$ cat src/rtl/byte_packer_pkg.sv
// Shared constants and types for the byte packer: widths, the message terminator
// and the accumulator state encoding.
package byte_packer_pkg;

    localparam int SYS_DWIDTH_DEF = 8;
    localparam int MST_DWIDTH_DEF = 32;
    localparam int FIFO_DEPTH_DEF = 4;
    localparam int CNT_W          = 2;
    localparam int BYTES_W        = 3;

    localparam logic [7:0]         TERMINATOR = 8'hFA;
    localparam logic [CNT_W-1:0]   LAST_CNT   = 2'd3;
    localparam logic [BYTES_W-1:0] FULL_BYTES = 3'd4;

    typedef enum logic {
        IDLE    = 1'b0,
        COLLECT = 1'b1
    } pk_state_e;

endpackage

$ cat src/rtl/byte_packer_if.sv
// Byte-in / packed-word-out bus of the byte packer; the slave side is the packer.
interface byte_packer_if
    import byte_packer_pkg::*;
#(
    parameter int SYS_DWIDTH = SYS_DWIDTH_DEF,
    parameter int MST_DWIDTH = MST_DWIDTH_DEF
);
    logic [SYS_DWIDTH-1:0] data_i;
    logic                  valid_i;
    logic                  busy;
    logic [MST_DWIDTH-1:0] data_o;
    logic                  valid_o;
    logic                  ready_i;
    logic                  last_o;
    logic [BYTES_W-1:0]    bytes_o;
    logic                  overflow;

    modport slave (
        input  data_i, valid_i, ready_i,
        output busy, data_o, valid_o, last_o, bytes_o, overflow
    );

    modport master (
        output data_i, valid_i, ready_i,
        input  busy, data_o, valid_o, last_o, bytes_o, overflow
    );

endinterface

$ cat src/rtl/byte_packer_sync_fifo.sv
// Single-clock FIFO with registered full/empty flags; a push is taken at full only
// when a pop happens on the same edge, so occupancy stays unchanged.
module sync_fifo #(
    parameter int WIDTH = 36,
    parameter int DEPTH = 4
) (
    input  logic             clk,
    input  logic             rst_n,
    input  logic             push_i,
    input  logic [WIDTH-1:0] data_i,
    input  logic             pop_i,
    output logic [WIDTH-1:0] data_o,
    output logic             full_o,
    output logic             empty_o
);
    localparam int PTR_W = (DEPTH > 1) ? $clog2(DEPTH) : 1;
    localparam int OCC_W = PTR_W + 1;

    logic [WIDTH-1:0] mem_q [DEPTH];
    logic [PTR_W-1:0] wr_ptr_q;
    logic [PTR_W-1:0] rd_ptr_q;
    logic [OCC_W-1:0] occ_q;
    logic [OCC_W-1:0] occ_d;
    logic             full_q;
    logic             empty_q;
    logic             do_push_s;
    logic             do_pop_s;

    // Qualify requests against the flags and derive the next occupancy.
    always_comb begin
        do_pop_s  = pop_i & ~empty_q;
        do_push_s = push_i & (~full_q | do_pop_s);
        case ({do_push_s, do_pop_s})
            2'b10:   occ_d = occ_q + OCC_W'(1);
            2'b01:   occ_d = occ_q - OCC_W'(1);
            default: occ_d = occ_q;
        endcase
    end

    // Storage, power-of-two wrapping pointers and registered flags.
    always_ff @(posedge clk or negedge rst_n) begin
        if (!rst_n) begin
            for (int i = 0; i < DEPTH; i++) begin
                mem_q[i] <= '0;
            end
            wr_ptr_q <= '0;
            rd_ptr_q <= '0;
            occ_q    <= '0;
            full_q   <= 1'b0;
            empty_q  <= 1'b1;
        end else begin
            if (do_push_s) begin
                mem_q[wr_ptr_q] <= data_i;
                wr_ptr_q        <= wr_ptr_q + PTR_W'(1);
            end
            if (do_pop_s) begin
                rd_ptr_q <= rd_ptr_q + PTR_W'(1);
            end
            occ_q   <= occ_d;
            full_q  <= (occ_d == OCC_W'(DEPTH));
            empty_q <= (occ_d == '0);
        end
    end

    assign data_o  = mem_q[rd_ptr_q];
    assign full_o  = full_q;
    assign empty_o = empty_q;

endmodule

$ cat src/rtl/byte_packer.sv
// Packs a byte stream MSB-first into words, closing messages on the terminator byte,
// and buffers the packed words with {last, bytes, word} in a small FIFO.
module byte_packer
    import byte_packer_pkg::*;
#(
    parameter int SYS_DWIDTH = SYS_DWIDTH_DEF,
    parameter int MST_DWIDTH = MST_DWIDTH_DEF,
    parameter int FIFO_DEPTH = FIFO_DEPTH_DEF
) (
    input  logic          clk,
    input  logic          rst_n,
    byte_packer_if.slave  bus
);
    localparam int ENTRY_W = MST_DWIDTH + 1 + BYTES_W;

    pk_state_e             state_q, state_d;
    logic [CNT_W-1:0]      cnt_q, cnt_d;
    logic [MST_DWIDTH-1:0] acc_q, acc_d;
    logic                  ovf_q, ovf_d;
    logic [MST_DWIDTH-1:0] merged_s;
    logic                  accept_s;
    logic                  pop_s;
    logic                  push_s;
    logic                  is_term_s;
    logic                  full_s;
    logic                  empty_s;
    logic [ENTRY_W-1:0]    push_entry_s;
    logic [ENTRY_W-1:0]    head_entry_s;

    // A full FIFO still takes a byte when the head is popped on the same edge.
    always_comb begin
        pop_s     = bus.ready_i & ~empty_s;
        accept_s  = bus.valid_i & (~full_s | bus.ready_i);
        is_term_s = (bus.data_i == SYS_DWIDTH'(TERMINATOR));
        merged_s  = acc_q;
        merged_s[MST_DWIDTH-1-SYS_DWIDTH*int'(cnt_q) -: SYS_DWIDTH] = bus.data_i;
    end

    // Accumulator next state: store, complete a word, close a message or drop.
    always_comb begin
        state_d      = state_q;
        cnt_d        = cnt_q;
        acc_d        = acc_q;
        ovf_d        = ovf_q;
        push_s       = 1'b0;
        push_entry_s = '0;
        if (bus.valid_i && !accept_s) begin
            ovf_d = 1'b1;
        end else if (accept_s && is_term_s) begin
            push_s       = 1'b1;
            push_entry_s = {1'b1, 1'b0, cnt_q, acc_q};
            state_d      = IDLE;
            cnt_d        = '0;
            acc_d        = '0;
        end else if (accept_s && (cnt_q == LAST_CNT)) begin
            push_s       = 1'b1;
            push_entry_s = {1'b0, FULL_BYTES, merged_s};
            state_d      = IDLE;
            cnt_d        = '0;
            acc_d        = '0;
        end else if (accept_s) begin
            acc_d   = merged_s;
            cnt_d   = cnt_q + CNT_W'(1);
            state_d = COLLECT;
        end else begin
            state_d = state_q;
        end
    end

    // Accumulator FSM registers and the sticky overflow flag.
    always_ff @(posedge clk or negedge rst_n) begin
        if (!rst_n) begin
            state_q <= IDLE;
            cnt_q   <= '0;
            acc_q   <= '0;
            ovf_q   <= 1'b0;
        end else begin
            state_q <= state_d;
            cnt_q   <= cnt_d;
            acc_q   <= acc_d;
            ovf_q   <= ovf_d;
        end
    end

    sync_fifo #(
        .WIDTH (ENTRY_W),
        .DEPTH (FIFO_DEPTH)
    ) u_fifo (
        .clk     (clk),
        .rst_n   (rst_n),
        .push_i  (push_s),
        .data_i  (push_entry_s),
        .pop_i   (pop_s),
        .data_o  (head_entry_s),
        .full_o  (full_s),
        .empty_o (empty_s)
    );

    assign bus.data_o   = head_entry_s[MST_DWIDTH-1:0];
    assign bus.bytes_o  = head_entry_s[MST_DWIDTH +: BYTES_W];
    assign bus.last_o   = head_entry_s[ENTRY_W-1];
    assign bus.valid_o  = ~empty_s;
    assign bus.busy     = full_s;
    assign bus.overflow = ovf_q;

endmodule
$ cat src/flat_wrapper.sv
// flat-port wrapper written by rule: the top's interface ports become plain ports
module byte_packer_flat import byte_packer_pkg::*;
#(
    parameter int SYS_DWIDTH = SYS_DWIDTH_DEF,
    parameter int MST_DWIDTH = MST_DWIDTH_DEF,
    parameter int FIFO_DEPTH = FIFO_DEPTH_DEF
)
  (clk, rst_n, bus_data_i, bus_valid_i, bus_ready_i, bus_busy, bus_data_o, bus_valid_o, bus_last_o, bus_bytes_o, bus_overflow);
  byte_packer_if #(.SYS_DWIDTH(SYS_DWIDTH), .MST_DWIDTH(MST_DWIDTH)) bus_i ();
  input  logic clk;
  input  logic rst_n;
  input wire logic [$bits(bus_i.data_i)-1:0] bus_data_i;
  input wire logic [$bits(bus_i.valid_i)-1:0] bus_valid_i;
  input wire logic [$bits(bus_i.ready_i)-1:0] bus_ready_i;
  output wire logic [$bits(bus_i.busy)-1:0] bus_busy;
  output wire logic [$bits(bus_i.data_o)-1:0] bus_data_o;
  output wire logic [$bits(bus_i.valid_o)-1:0] bus_valid_o;
  output wire logic [$bits(bus_i.last_o)-1:0] bus_last_o;
  output wire logic [$bits(bus_i.bytes_o)-1:0] bus_bytes_o;
  output wire logic [$bits(bus_i.overflow)-1:0] bus_overflow;
  assign bus_i.data_i = bus_data_i;
  assign bus_i.valid_i = bus_valid_i;
  assign bus_i.ready_i = bus_ready_i;
  assign bus_busy = bus_i.busy;
  assign bus_data_o = bus_i.data_o;
  assign bus_valid_o = bus_i.valid_o;
  assign bus_last_o = bus_i.last_o;
  assign bus_bytes_o = bus_i.bytes_o;
  assign bus_overflow = bus_i.overflow;
  byte_packer #(.SYS_DWIDTH(SYS_DWIDTH), .MST_DWIDTH(MST_DWIDTH), .FIFO_DEPTH(FIFO_DEPTH)) u_core (.clk(clk), .rst_n(rst_n), .bus(bus_i));
endmodule
$ cat config.mk
export PLATFORM = asap7
export DESIGN_NAME = byte_packer_flat
export DESIGN_NICKNAME = d
export VERILOG_FILES = /design/src/rtl/byte_packer_pkg.sv /design/src/rtl/byte_packer_if.sv /design/src/rtl/byte_packer_sync_fifo.sv /design/src/rtl/byte_packer.sv /design/src/flat_wrapper.sv
export SDC_FILE = /design/constraint.sdc
export NUM_CORES = 1
export LEC_CHECK = 0
export BUFFER_PORTS_ARGS = -buffer_cell BUFx3_ASAP7_75t_R
export CELL_PAD_IN_SITES_DETAIL_PLACEMENT = 0
export CELL_PAD_IN_SITES_GLOBAL_PLACEMENT = 1
export CORE_MARGIN = 1
export CORE_UTILIZATION = 55
export CORNER = BC
export DETAILED_ROUTE_END_ITERATION = 10
export GPL_TIMING_DRIVEN = 0
export PLACE_DENSITY_LB_ADDON = 0.1
export SETUP_SLACK_MARGIN = 10.0
export SLEW_MARGIN = 25
export SYNTH_ARGS = -nofsm -noshare
export SYNTH_HDL_FRONTEND = slang
export SYNTH_HIERARCHICAL = 1
export SYNTH_MINIMUM_KEEP_SIZE = 0
export SYNTH_SLANG_ARGS = --single-unit
$ cat constraint.sdc
# times in ps, capacitances in fF
create_clock -name clk -period 583 [get_ports clk]
set_input_delay 58.3 -clock clk [delete_from_list [all_inputs] [get_ports clk]]
set_output_delay 58.3 -clock clk [all_outputs]
set_load 10 [all_outputs]
==> results of run 1 <==
[per-stage QoR]
step	total power, µW	utilization	area (µm²)	setup WS [ps]
3_3_place_gp	2650	0.623	166	273
2_1_floorplan	2360	-	158	275
3_5_place_dp	2660	0.625	167	273
5_1_grt	3140	0.650	173	257
4_1_cts	3060	0.649	173	269
6_report	3060	0.650	173	268
[layout make-up]
type                    instances  share of cell area
multi-input cells             651               0.365
well taps                     120              0.0202
clock buffers                  17              0.0194
plain buffers                  79              0.0585
clock inverters                15              0.0176
tie cells                     188              0.0474
inverters                     125              0.0316
repair buffers                 53              0.0295
flip-flops and latches        188               0.411
[power groups by stage]
stage	registers (µW)	clock network (µW)	logic, µW
global placement	976	0	1670
CTS	966	402	1690
detailed placement	975	0	1680
floorplan	960	0	1400
global route	978	417	1750
finish	966	402	1690
[cells in the final DEF, fill, tap and decap left out, types with 38 or more instances in the layout]
master and n:
DFFASRHQNx1 188, TIEHIx1 188, NOR2x1 182, AO21x2 137
INVx1 124, AO21x1 83, BUFx3 66, OA211x2 66
NAND2x1 48, BUFx2 38
[routing by layer]
| metal | global-route usage | wire length (µm) | vias up |
|---|---|---|---|
| M2 | 0.282 | 1210 | 5910 |
| M1 | - | - | 3800 |
| M3 | 0.233 | 1620 | 694 |
| M4 | 0.0258 | 352 | 49 |
| M6 | 0 | 0 | 0 |
| M5 | 0.0173 | 43 | 0 |
| M7 | 0 | 0 | - |
[worst max-delay path by stage]
| stage | start | cells past startpoint | to | slack [ps] |
|---|---|---|---|---|
| after floorplan | u_core/u_fifo/full_o | 11 | u_core/u_fifo/empty_o | 275 |
| after detailed placement | bus_data_i[5] | 11 | u_core/u_fifo/mem_q[97] | 273 |
| after global routing | u_core/u_fifo/full_o | 11 | u_core/u_fifo/mem_q[52] | 257 |
| after CTS | u_core/u_fifo/full_o | 11 | u_core/u_fifo/mem_q[103] | 269 |
| final | u_core/u_fifo/full_o | 11 | u_core/u_fifo/mem_q[103] | 268 |
| after global placement | bus_data_i[5] | 11 | u_core/u_fifo/mem_q[99] | 273 |
[registers in the layout (all words and copies together), names as in the netlist]
signal,flops
u_core/u_fifo/empty_o,1
u_core/u_fifo/wr_ptr_q,2
u_core/u_fifo/occ_q,3
u_core/acc_q,32
u_core/cnt_q,2
u_core/bus.overflow,1
u_core/u_fifo/mem_q,144
u_core/u_fifo/rd_ptr_q,2
u_core/u_fifo/full_o,1
[kinds of logic after synthesis]
logic type      synth area share
compound gates             0.231
simple gates               0.183
buf+inv                    0.104
flops                      0.475
xor+xnor                 0.00641
other cells             0.000583
[critical path, stage by stage (launching register included)]
cell and delay (ps):
DFFASRHQNx1 53, INVx1 13, INVx1 14, OA21x2 22, BUFx2 25, BUFx2 28, AND2x2 19, BUFx2 23
AND4x2 32, BUFx12f 17, BUFx3 23, OA21x2 19
[repair_timing]
item | in CTS | in global routing
endpoints found under the hold margin | 0 | 4
hold buffers | 0 | 1
setup buffers | 0 | 0
==> results.txt, run 1 <==
Combinational power share -> 0.552
Multi-input logic area -> 63.2 µm²
Routed Antenna Nets -> 0
Synth unique cells -> 35
Largest net degree at the start of global routing -> 72
Reg-to-Reg End -> u_core/u_fifo/mem_q[103]
R2r worst-path depth -> 11
Tot GR Track Use -> 0.114
Layout Cells excl Fill -> 1436
Hold_ws -> 4.26 ps
Minimum clock period -> 315 ps
Core area -> 267 µm²
CTS max path bufs -> 2
Sequential-to-total area share from yosys stat -> 0.475
Critical path fanouts, max -> 10
Clock share of power -> 0.132
Vias per cell -> 7.28
Fillers -> 1497
Nets@finish -> 1315
Post-cts resize count -> 0
Power share of the sequential group -> 0.316
Final hold vios -> 0
Fmax -> 3170 MHz
Sw frac -> 0.428
Area contributors post-synth -> DFFASRHQNx1, NOR2x1, AO21x2
Most common cell in the synthesized netlist -> DFFASRHQNx1
Post-synthesis async set-or-reset flop share -> 1.00
Final worst-path cycle share -> 0.541
Synthesis Warnings -> 34
DR DRC count -> 0
Placed insts -> 1403
Post-synth top cells -> DFFASRHQNx1, NOR2x1, AO21x2, INVx1, AO21x1
Worst Skew -> 8.59 ps
CP startpoint kind -> flop
Initial core utilization -> 0.563
P&R area growth vs syn -> 15.4%
Syn Area/Cell -> 0.144 µm²
Die area -> 343 µm²
Die H -> 18.5 µm
Cells after synthesis -> 1045
CTS tree -> built
Row Count -> 60
Root buffer cell -> BUFx4
HP Class -> input port to async pin
Chip Width -> 18.5 µm
Slew @ Worst Pin -> 180 ps
Number of global-route vias before repair -> 9185
CP Class -> flop to flop
Reg-to-reg startpoint -> u_core/u_fifo/full_o
1st-iter DRT viols -> 304
Peak VDD IR -> 7640 µV
Wire per inst -> 2.25 µm
Worst-path clk slew -> 16 ps
P_int -> 1750 µW
R2r setup slk -> 268 ps
First-pass GRT wire length -> 4940 µm
Synthesized area -> 150 µm²
Worst EP arrival -> 364 ps
Fraction of layout cells with a size suffix above 1 -> 0.309
Htree depth -> 4
Dpl hpwl -> 2260 µm
Vias -> 10453
Psw -> 1310 µW
LEAKAGE -> 0.0857 µW
Total CTS buffers -> 17
GPL Wtd Cong -> 0.570
IO Port Bufs -> 50
Drt pass-1 iters -> 4
Synth top area share -> 0.475
Total grt overflow -> 0
DRT Wirelength -> 3230 µm
Top_reg_cell synth -> DFFASRHQNx1
Boundary pin count -> 51
Max cap viols -> 0
Worst EP required -> 631 ps
CTS sink cnt -> 188
Unrepaired setup endpoints after global routing -> no
Max-slew violations -> 0
Register area -> 71.3 µm²
Register bit total from synthesis -> 188
Run status -> finished, final reports clean
Rel. slew slack -> 0.437
Skew-Pair Late Insertion Delay -> 67 ps
Setup_tns -> 0 ps
Cell taking the most area after synthesis -> DFFASRHQNx1
Final setup violation count -> 0
Power per cell area -> 17600 mW/mm²
Setup crit end kind -> flop
Inserted Diodes -> 0
Power figures use the tool's default switching activity.
==> run 2, diff against run 1 <==
--- a/config.mk
+++ b/config.mk
@@ -9,7 +9,7 @@
 export CELL_PAD_IN_SITES_DETAIL_PLACEMENT = 0
 export CELL_PAD_IN_SITES_GLOBAL_PLACEMENT = 1
 export CORE_MARGIN = 1
-export CORE_UTILIZATION = 55
+export CORE_UTILIZATION = 46
 export CORNER = BC
 export DETAILED_ROUTE_END_ITERATION = 10
 export GPL_TIMING_DRIVEN = 0
==> constraint.sdc (replaced) <==
# times in ps, capacitances in fF
create_clock -name clk -period 271 [get_ports clk]
set_input_delay 27.1 -clock clk [delete_from_list [all_inputs] [get_ports clk]]
set_output_delay 27.1 -clock clk [all_outputs]
set_load 10 [all_outputs]
==> run 2 against run 1 <==
Count of clock-buffer cells in the layout up 9. Critical path depth fell by 6. Power increased by 120%. Die area is 17% higher. Combinational power up 120%. Wire length grew 6.2%. Flip-flop and latch count unchanged. First-iteration DRC count decreased by 0.33%. Register-to-register slack worse by 250 ps. Non-clock buffer count up 15. Largest power group unchanged. Highest routed layer unchanged.
==> results.txt, run 2 (synthesis gave the netlist of run 1 again) <==
Slew @ Worst Pin -> 114 ps (-66.7 ps)
Most frequent cells in the layout -> DFFASRHQNx1, TIEHIx1, NOR2x1, AO21x2, INVx1
Dpl ws -> -3.54 ps (-276 ps)
Largest net degree at the start of global routing -> 58 (-19%)
Number of global-route vias before repair -> 9303 (+1.3%)
Htree depth -> 4 (unchanged)
WL M2 -> 1420 µm (+17%)
M3 wire len -> 1730 µm (+7.2%)
Vias -> 10454 (+0.0096%)
Power share of the sequential group -> 0.313 (-0.003)
Final worst-path cycle share -> 0.941
Boundary pin count -> 51 (unchanged)
Psw -> 2750 µW (+110%)
First-pass GRT wire length -> 5200 µm (+5.2%)
Chip Width -> 20.1 µm (+8.3%)
Fmax -> 3920 MHz
Dpl hpwl -> 2410 µm (+6.7%)
P_int -> 3870 µW (+120%)
Peak VDD IR -> 7860 µV (+2.9%)
Biggest regs -> u_core/u_fifo/mem_q (144), u_core/acc_q (32), u_core/u_fifo/occ_q (3)
Core area -> 321 µm² (+20%)
GPL Wtd Cong -> 0.548 (-4.0%)
Worst EP required -> 244 ps (-388 ps)
LEAKAGE -> 0.0883 µW (+3.0%)
CP Class -> flop to primary output
Nets@finish -> 1330 (+1.1%)
Reg-to-reg startpoint -> u_core/u_fifo/full_o
Max FFs per register -> 144 (unchanged)
Critical path fanouts, max -> 10 (unchanged)
Minimum clock period -> 255 ps
Root buffer cell -> BUFx4
DRT Wirelength -> 3430 µm (+6.2%)
Run status -> finished, final reports clean
1st-iter DRT viols -> 303 (-0.33%)
Max cap viols -> 0 (unchanged)
R2r setup slk -> 18 ps (-250 ps)
CTS sink cnt -> 188 (unchanged)
Worst Skew -> 4.61 ps (-3.98 ps)
IO Port Bufs -> 50 (unchanged)
Tot GR Track Use -> 0.104 (-0.0101)
Setup_tns -> 0 ps (unchanged)
Die H -> 20.1 µm (+8.3%)
Inserted Diodes -> 0 (unchanged)
Sw frac -> 0.416 (-0.0126)
Clock share of power -> 0.125 (-0.007)
Routed Antenna Nets -> 0 (unchanged)
Combinational power share -> 0.562 (+0.010)
R2r worst-path depth -> 11 (unchanged)
P&R area growth vs syn -> 16.4%
Die area -> 403 µm² (+17%)
DR DRC count -> 0 (unchanged)
Final hold vios -> 0 (unchanged)
Routed length on M4 -> 236 µm (-33%)
Reg-to-Reg End -> u_core/u_fifo/mem_q[64]
Worst-path clk slew -> 15 ps (about the same)
Unrepaired setup endpoints after global routing -> yes
Total grt overflow -> 0 (unchanged)
Skew-Pair Late Insertion Delay -> 64 ps (-3 ps)
Worst setup margin -> 15.9 ps (-252 ps)
CP startpoint kind -> flop
Total CTS buffers -> 17 (unchanged)
Setup crit end kind -> primary output
Top reg by flops -> u_core/u_fifo/mem_q
Initial core utilization -> 0.467 (-0.0956)
Power per cell area -> 37900 mW/mm² (+110%)
CTS max path bufs -> 2 (unchanged)
Vias per cell -> 7.15 (-1.8%)
Rel. slew slack -> 0.645 (+0.208)
Drt pass-1 iters -> 4 (unchanged)
Final setup violation count -> 0 (unchanged)
CTS tree -> built
Crit path launch -> u_core/u_fifo/rd_ptr_q[0]
Row Count -> 66 (+10%)
HP Class -> input port to async pin
Wire per inst -> 2.34 µm (+4.3%)
Worst EP arrival -> 228 ps (-136 ps)
Fraction of layout cells with a size suffix above 1 -> 0.320 (+0.0103)
Max-slew violations -> 0 (unchanged)
run 2: area by class of cell:
type / instances / area [µm²]
timing repair buffer: 69 / 6.65
sequential: 188 / 71.3
tap: 132 / 3.85
clock inverter: 5 / 0.408
inverter: 125 / 5.54
fill: 1825 / 147
tie: 188 / 8.22
clock buffer: 26 / 4.43
multi-input combinational: 651 / 63.2
buffer: 78 / 11.1
run 2: worst max path at each step:
stage,to,cells after the start
floorplan,u_core/u_fifo/empty_o,11
global placement,u_core/u_fifo/mem_q[90],10
detailed placement,u_core/u_fifo/mem_q[91],10
CTS,bus_bytes_o[2],5
global route,bus_bytes_o[2],5
finish,bus_bytes_o[2],5
run 2: worst max-delay path, cell delays in order, from the launching register on:
cell	delay (ps)
DFFASRHQNx1	46
BUFx3	26
BUFx3	25
AO21x1	19
AO21x1	18
BUFx3	23
run 2: what timing repair did:
item | in CTS | in global routing
setup buffers | 3 | 3
hold buffers | 10 | 0
resized for setup | 16 | 14
setup endpoints to repair | 172 | 81
endpoints found under the hold margin | 58 | 0
run 2: power by group through the flow:
stage          registers [µW]  logic (µW)  clock network, µW
2_1_floorplan            2070        3020                  0
3_3_place_gp             2100        3630                  0
3_5_place_dp             2100        3660                  0
4_1_cts                  2070        3700                835
5_1_grt                  2100        3860                864
6_report                 2070        3720                827
run 2: routing by layer:
layer  share of wire  vias to the layer above  GRT usage
M2              0.41                     6034      0.254
M1                 -                     3829          -
M3              0.51                      547      0.216
M6                 0                        0          0
M4             0.069                       44     0.0185
M5             0.011                        0     0.0171
M7                 0                        -          0
run 2: stage by stage:
stage | instance area (µm²) | hold slack (ps) | std cells | utilization | power, µW
after global placement | 167 | 36.9 | 1413 | 0.520 | 5730
after detailed placement | 168 | 31.5 | 1416 | 0.523 | 5760
after CTS | 174 | 1.53 | 1459 | 0.542 | 6610
final | 175 | 5.24 | 1462 | 0.544 | 6620
after global routing | 175 | 1.46 | 1462 | 0.544 | 6820
after floorplan | 159 | 1.31 | 1231 | - | 5090
==> run 3, diff against run 2 <==
--- a/config.mk
+++ b/config.mk
@@ -18,6 +18,4 @@
 export SLEW_MARGIN = 25
 export SYNTH_ARGS = -nofsm -noshare
 export SYNTH_HDL_FRONTEND = slang
-export SYNTH_HIERARCHICAL = 1
-export SYNTH_MINIMUM_KEEP_SIZE = 0
 export SYNTH_SLANG_ARGS = --single-unit
==> run 3 against run 2 <==
Global-route usage decreased by 0.49 points. Final area decreased by 1.1%. Clock power increased by 4.1%. Sequential power increased by 2%. Non-clock buffer count increased by 9. Sequential share of layout area increased by 0.43 points. Flip-flop and latch count unchanged. Critical path type is now flop to flop. Critical endpoint is now u_core.u_fifo.empty_o.
==> results.txt, run 3 <==
CTS tree -> built
Max FFs per register -> 144 (unchanged)
Fmax -> 3760 MHz (-4.1%)
DRT Wirelength -> 3090 µm (-10%)
Peak VDD IR -> 8900 µV (+13%)
Total grt overflow -> 0 (unchanged)
Most frequent cells in the layout -> DFFASRHQNx1, TIEHIx1, NOR2x1, INVx1, NAND2x1
CTS sink cnt -> 188 (unchanged)
Post-synth top cells -> DFFASRHQNx1, NOR2x1, INVx1, NAND2x1, AO21x1
Tot GR Track Use -> 0.0989 (-0.00490)
CP Class -> flop to flop
Nets@finish -> 1281 (-3.7%)
Highest routed layer -> M5
Worst Skew -> 4.58 ps (-0.0323 ps)
Root buffer cell -> BUFx4
Slowest-stage cell, CP -> DFFASRHQNx1
Final worst-path cycle share -> 0.982 (+0.0402)
Synth unique cells -> 32 (-8.6%)
Largest net degree at the start of global routing -> 64 (+10%)
First-pass GRT wire length -> 4740 µm (-8.8%)
Max-slew violations -> 0 (unchanged)
Top_reg_cell synth -> DFFASRHQNx1
Worst path max stage delay -> 40 ps (-7 ps)
Crit-path cells -> BUFx3, OA21x2, BUFx6f, AND3x1, BUFx6f, OR3x1, BUFx3, FAx1, INVx1, AND4x1, AO32x1, XOR2x2, OA21x2
Row Count -> 64 (-3.0%)
Register bit total from synthesis -> 188 (unchanged)
Post-synthesis async set-or-reset flop share -> 1.00 (unchanged)
Skew-Pair Late Insertion Delay -> 64 ps (about the same)
Dpl hpwl -> 2110 µm (-12%)
Htree depth -> 4 (unchanged)
Fraction of layout cells with a size suffix above 1 -> 0.325 (+0.00520)
Top reg by flops -> u_core.u_fifo.mem_q
Vias per cell -> 6.87 (-3.9%)
IO Port Bufs -> 49 (-2.0%)
Routed Antenna Nets -> 0 (unchanged)
Cells after synthesis -> 977 (-6.5%)
Chip Width -> 19.6 µm (-2.3%)
Rel. slew slack -> 0.638 (-0.00710)
Number of global-route vias before repair -> 8612 (-7.4%)
Synth top area share -> 0.500 (+0.0256)
Cell depth of the worst min-delay path -> 3
Synthesis Warnings -> 1 (-97%)
M3 wire len -> 1550 µm (-11%)
Biggest regs -> u_core.u_fifo.mem_q (144), u_core.acc_q (32), u_core.u_fifo.occ_q (3)
Minimum clock period -> 266 ps (+10.9 ps)
Boundary pin count -> 51 (unchanged)
Die area -> 384 µm² (-4.6%)
GPL Wtd Cong -> 0.540 (-1.5%)
P&R area growth vs syn -> 21.3%
Vias -> 9678 (-7.4%)
Cell taking the most area after synthesis -> DFFASRHQNx1
R2r worst-path depth -> 13 (+2)
Unrepaired setup endpoints after global routing -> yes
Worst EP arrival -> 318 ps (+90 ps)
Total CTS buffers -> 17 (unchanged)
Worst EP required -> 323 ps (+79 ps)
Worst-path clk slew -> 16 ps (about the same)
Die H -> 19.6 µm (-2.3%)
CTS max path bufs -> 2 (unchanged)
Wire per inst -> 2.19 µm (-6.6%)
Routed length on M4 -> 206 µm (-13%)
Max cap viols -> 0 (unchanged)
Inserted Diodes -> 0 (unchanged)
LEAKAGE -> 0.0868 µW (-1.6%)
Initial core utilization -> 0.470 (+0.00261)
Syn Area/Cell -> 0.146 µm² (+1.5%)
Most common cell in the synthesized netlist -> DFFASRHQNx1
Sequential-to-total area share from yosys stat -> 0.500 (+0.0256)
DR DRC count -> 0 (unchanged)
CP startpoint kind -> flop
Final hold vios -> 0 (unchanged)
Area contributors post-synth -> DFFASRHQNx1, NOR2x1, NAND2x1
Run status -> finished, final reports clean
Final instance area -> 173 µm² (-1.1%)
Power per cell area -> 39900 mW/mm² (+5.2%)
WL M2 -> 1290 µm (-9.0%)
Area after DPL -> 160 µm² (-5.0%)
Slew @ Worst Pin -> 116 ps (+2.27 ps)
HP Class -> input port to flop
Core area -> 303 µm² (-5.6%)
Synthesized area -> 142 µm² (-5.1%)
Drt pass-1 iters -> 3 (-1)
Setup_tns -> 0 ps (unchanged)
Critical path fanouts, max -> 3 (-7)
Setup crit end kind -> flop
Tot Pwr -> 6890 µW (+4.1%)
1st-iter DRT viols -> 159 (-48%)
Final setup violation count -> 0 (unchanged)
-- run 3: cell types whose count changed in the layout (fill, tap and decap cells not counted), sizes merged, moves of 9 or more --
cell and change:
AO21 -69, OA21 +67, AO22 +15, AND2 -9, NOR2 -63, OA211 -30
OR3 -15, AO32 -17, NAND2 +63
-- run 3: area by class of cell --
class,count,area (µm²)
clock inverter,12,2.03
timing repair buffer,85,9.58
multi-input combinational,600,60.0
sequential,188,71.3
tie,188,8.22
clock buffer,20,3.91
buffer,71,8.94
tap,128,3.73
fill,1637,130
inverter,117,5.18
-- run 3: repair_timing --
item                       4_1_cts  5_1_grt
hold endpoints to repair       133        0
setup endpoints to repair       39       38
setup buffers                    9        1
hold buffers                    23        0
pin swaps                        3        4
gates resized for setup         23      109
-- run 3: cell families (layout without fill, tap and decap cells) --
| logic type | count (synthesis) | in the layout | synth area share |
|---|---|---|---|
| AOI/OAI and AO/OA | 304 | 304 | 0.222 |
| xor gates and xnor gates | 6 | 6 | 0.00675 |
| adders and majority gates | 1 | 1 | 0.00143 |
| buffers and inverters | 188 | 305 | 0.0871 |
| DFF | 188 | 188 | 0.500 |
| other | 1 | 188 | 0.000307 |
| and+or+nand+nor | 289 | 289 | 0.182 |
-- run 3: worst max-delay path: cells and delay by family (launching register included) --
family,cells,cell delay [ps]
DFF,1,40
AOI/OAI and AO/OA,3,56
buffers and inverters,5,65
xor gates and xnor gates,1,27
adders and majority gates,1,19
and+or+nand+nor,3,45
-- run 3: final timing paths --
kind / to / slack (ps) / start
setup / recovery: u_core.u_fifo.empty_o / 5 / u_core.u_fifo.full_o
hold / removal: u_core.u_fifo.rd_ptr_q[0] / 4 / bus_ready_i
setup reg to reg: u_core.u_fifo.empty_o / 5 / u_core.u_fifo.full_o
hold reg to reg: u_core.u_fifo.mem_q[71] / 40 / u_core.u_fifo.mem_q[71]
max in group asynchronous: u_core.u_fifo.mem_q[55] / 151 / rst_n
min in group asynchronous: u_core.u_fifo.mem_q[2] / 7 / rst_n
-- run 3: power by group --
part | total, µW | internal (µW) | leakage [µW] | switching (µW)
combinational | 3910 | 1930 | 0.0609 | 1990
clock | 861 | 436 | 0.00464 | 425
sequential | 2120 | 1720 | 0.0213 | 401
total | 6890 | 4080 | 0.0868 | 2820
-- run 3: metrics by stage --
| step | cells | hold WS, ps | worst slack, ps | utilization |
|---|---|---|---|---|
| after floorplan | 1164 | 1.31 | -1.87 | - |
| after global placement | 1341 | 39.7 | -15.5 | 0.523 |
| after detailed placement | 1344 | 33.7 | -16.2 | 0.526 |
| after CTS | 1408 | 0.508 | 4.58 | 0.556 |
| after global routing | 1409 | 0.185 | -1.40 | 0.570 |
| final | 1409 | 4.43 | 4.97 | 0.570 |
-- run 3: routing by layer --
| metal | track usage | vias to the layer above |
|---|---|---|
| M1 | - | 3608 |
| M2 | 0.243 | 5584 |
| M3 | 0.204 | 436 |
| M4 | 0.0185 | 50 |
| M5 | 0.0170 | 0 |
| M6 | 0 | 0 |
| M7 | 0 | - |
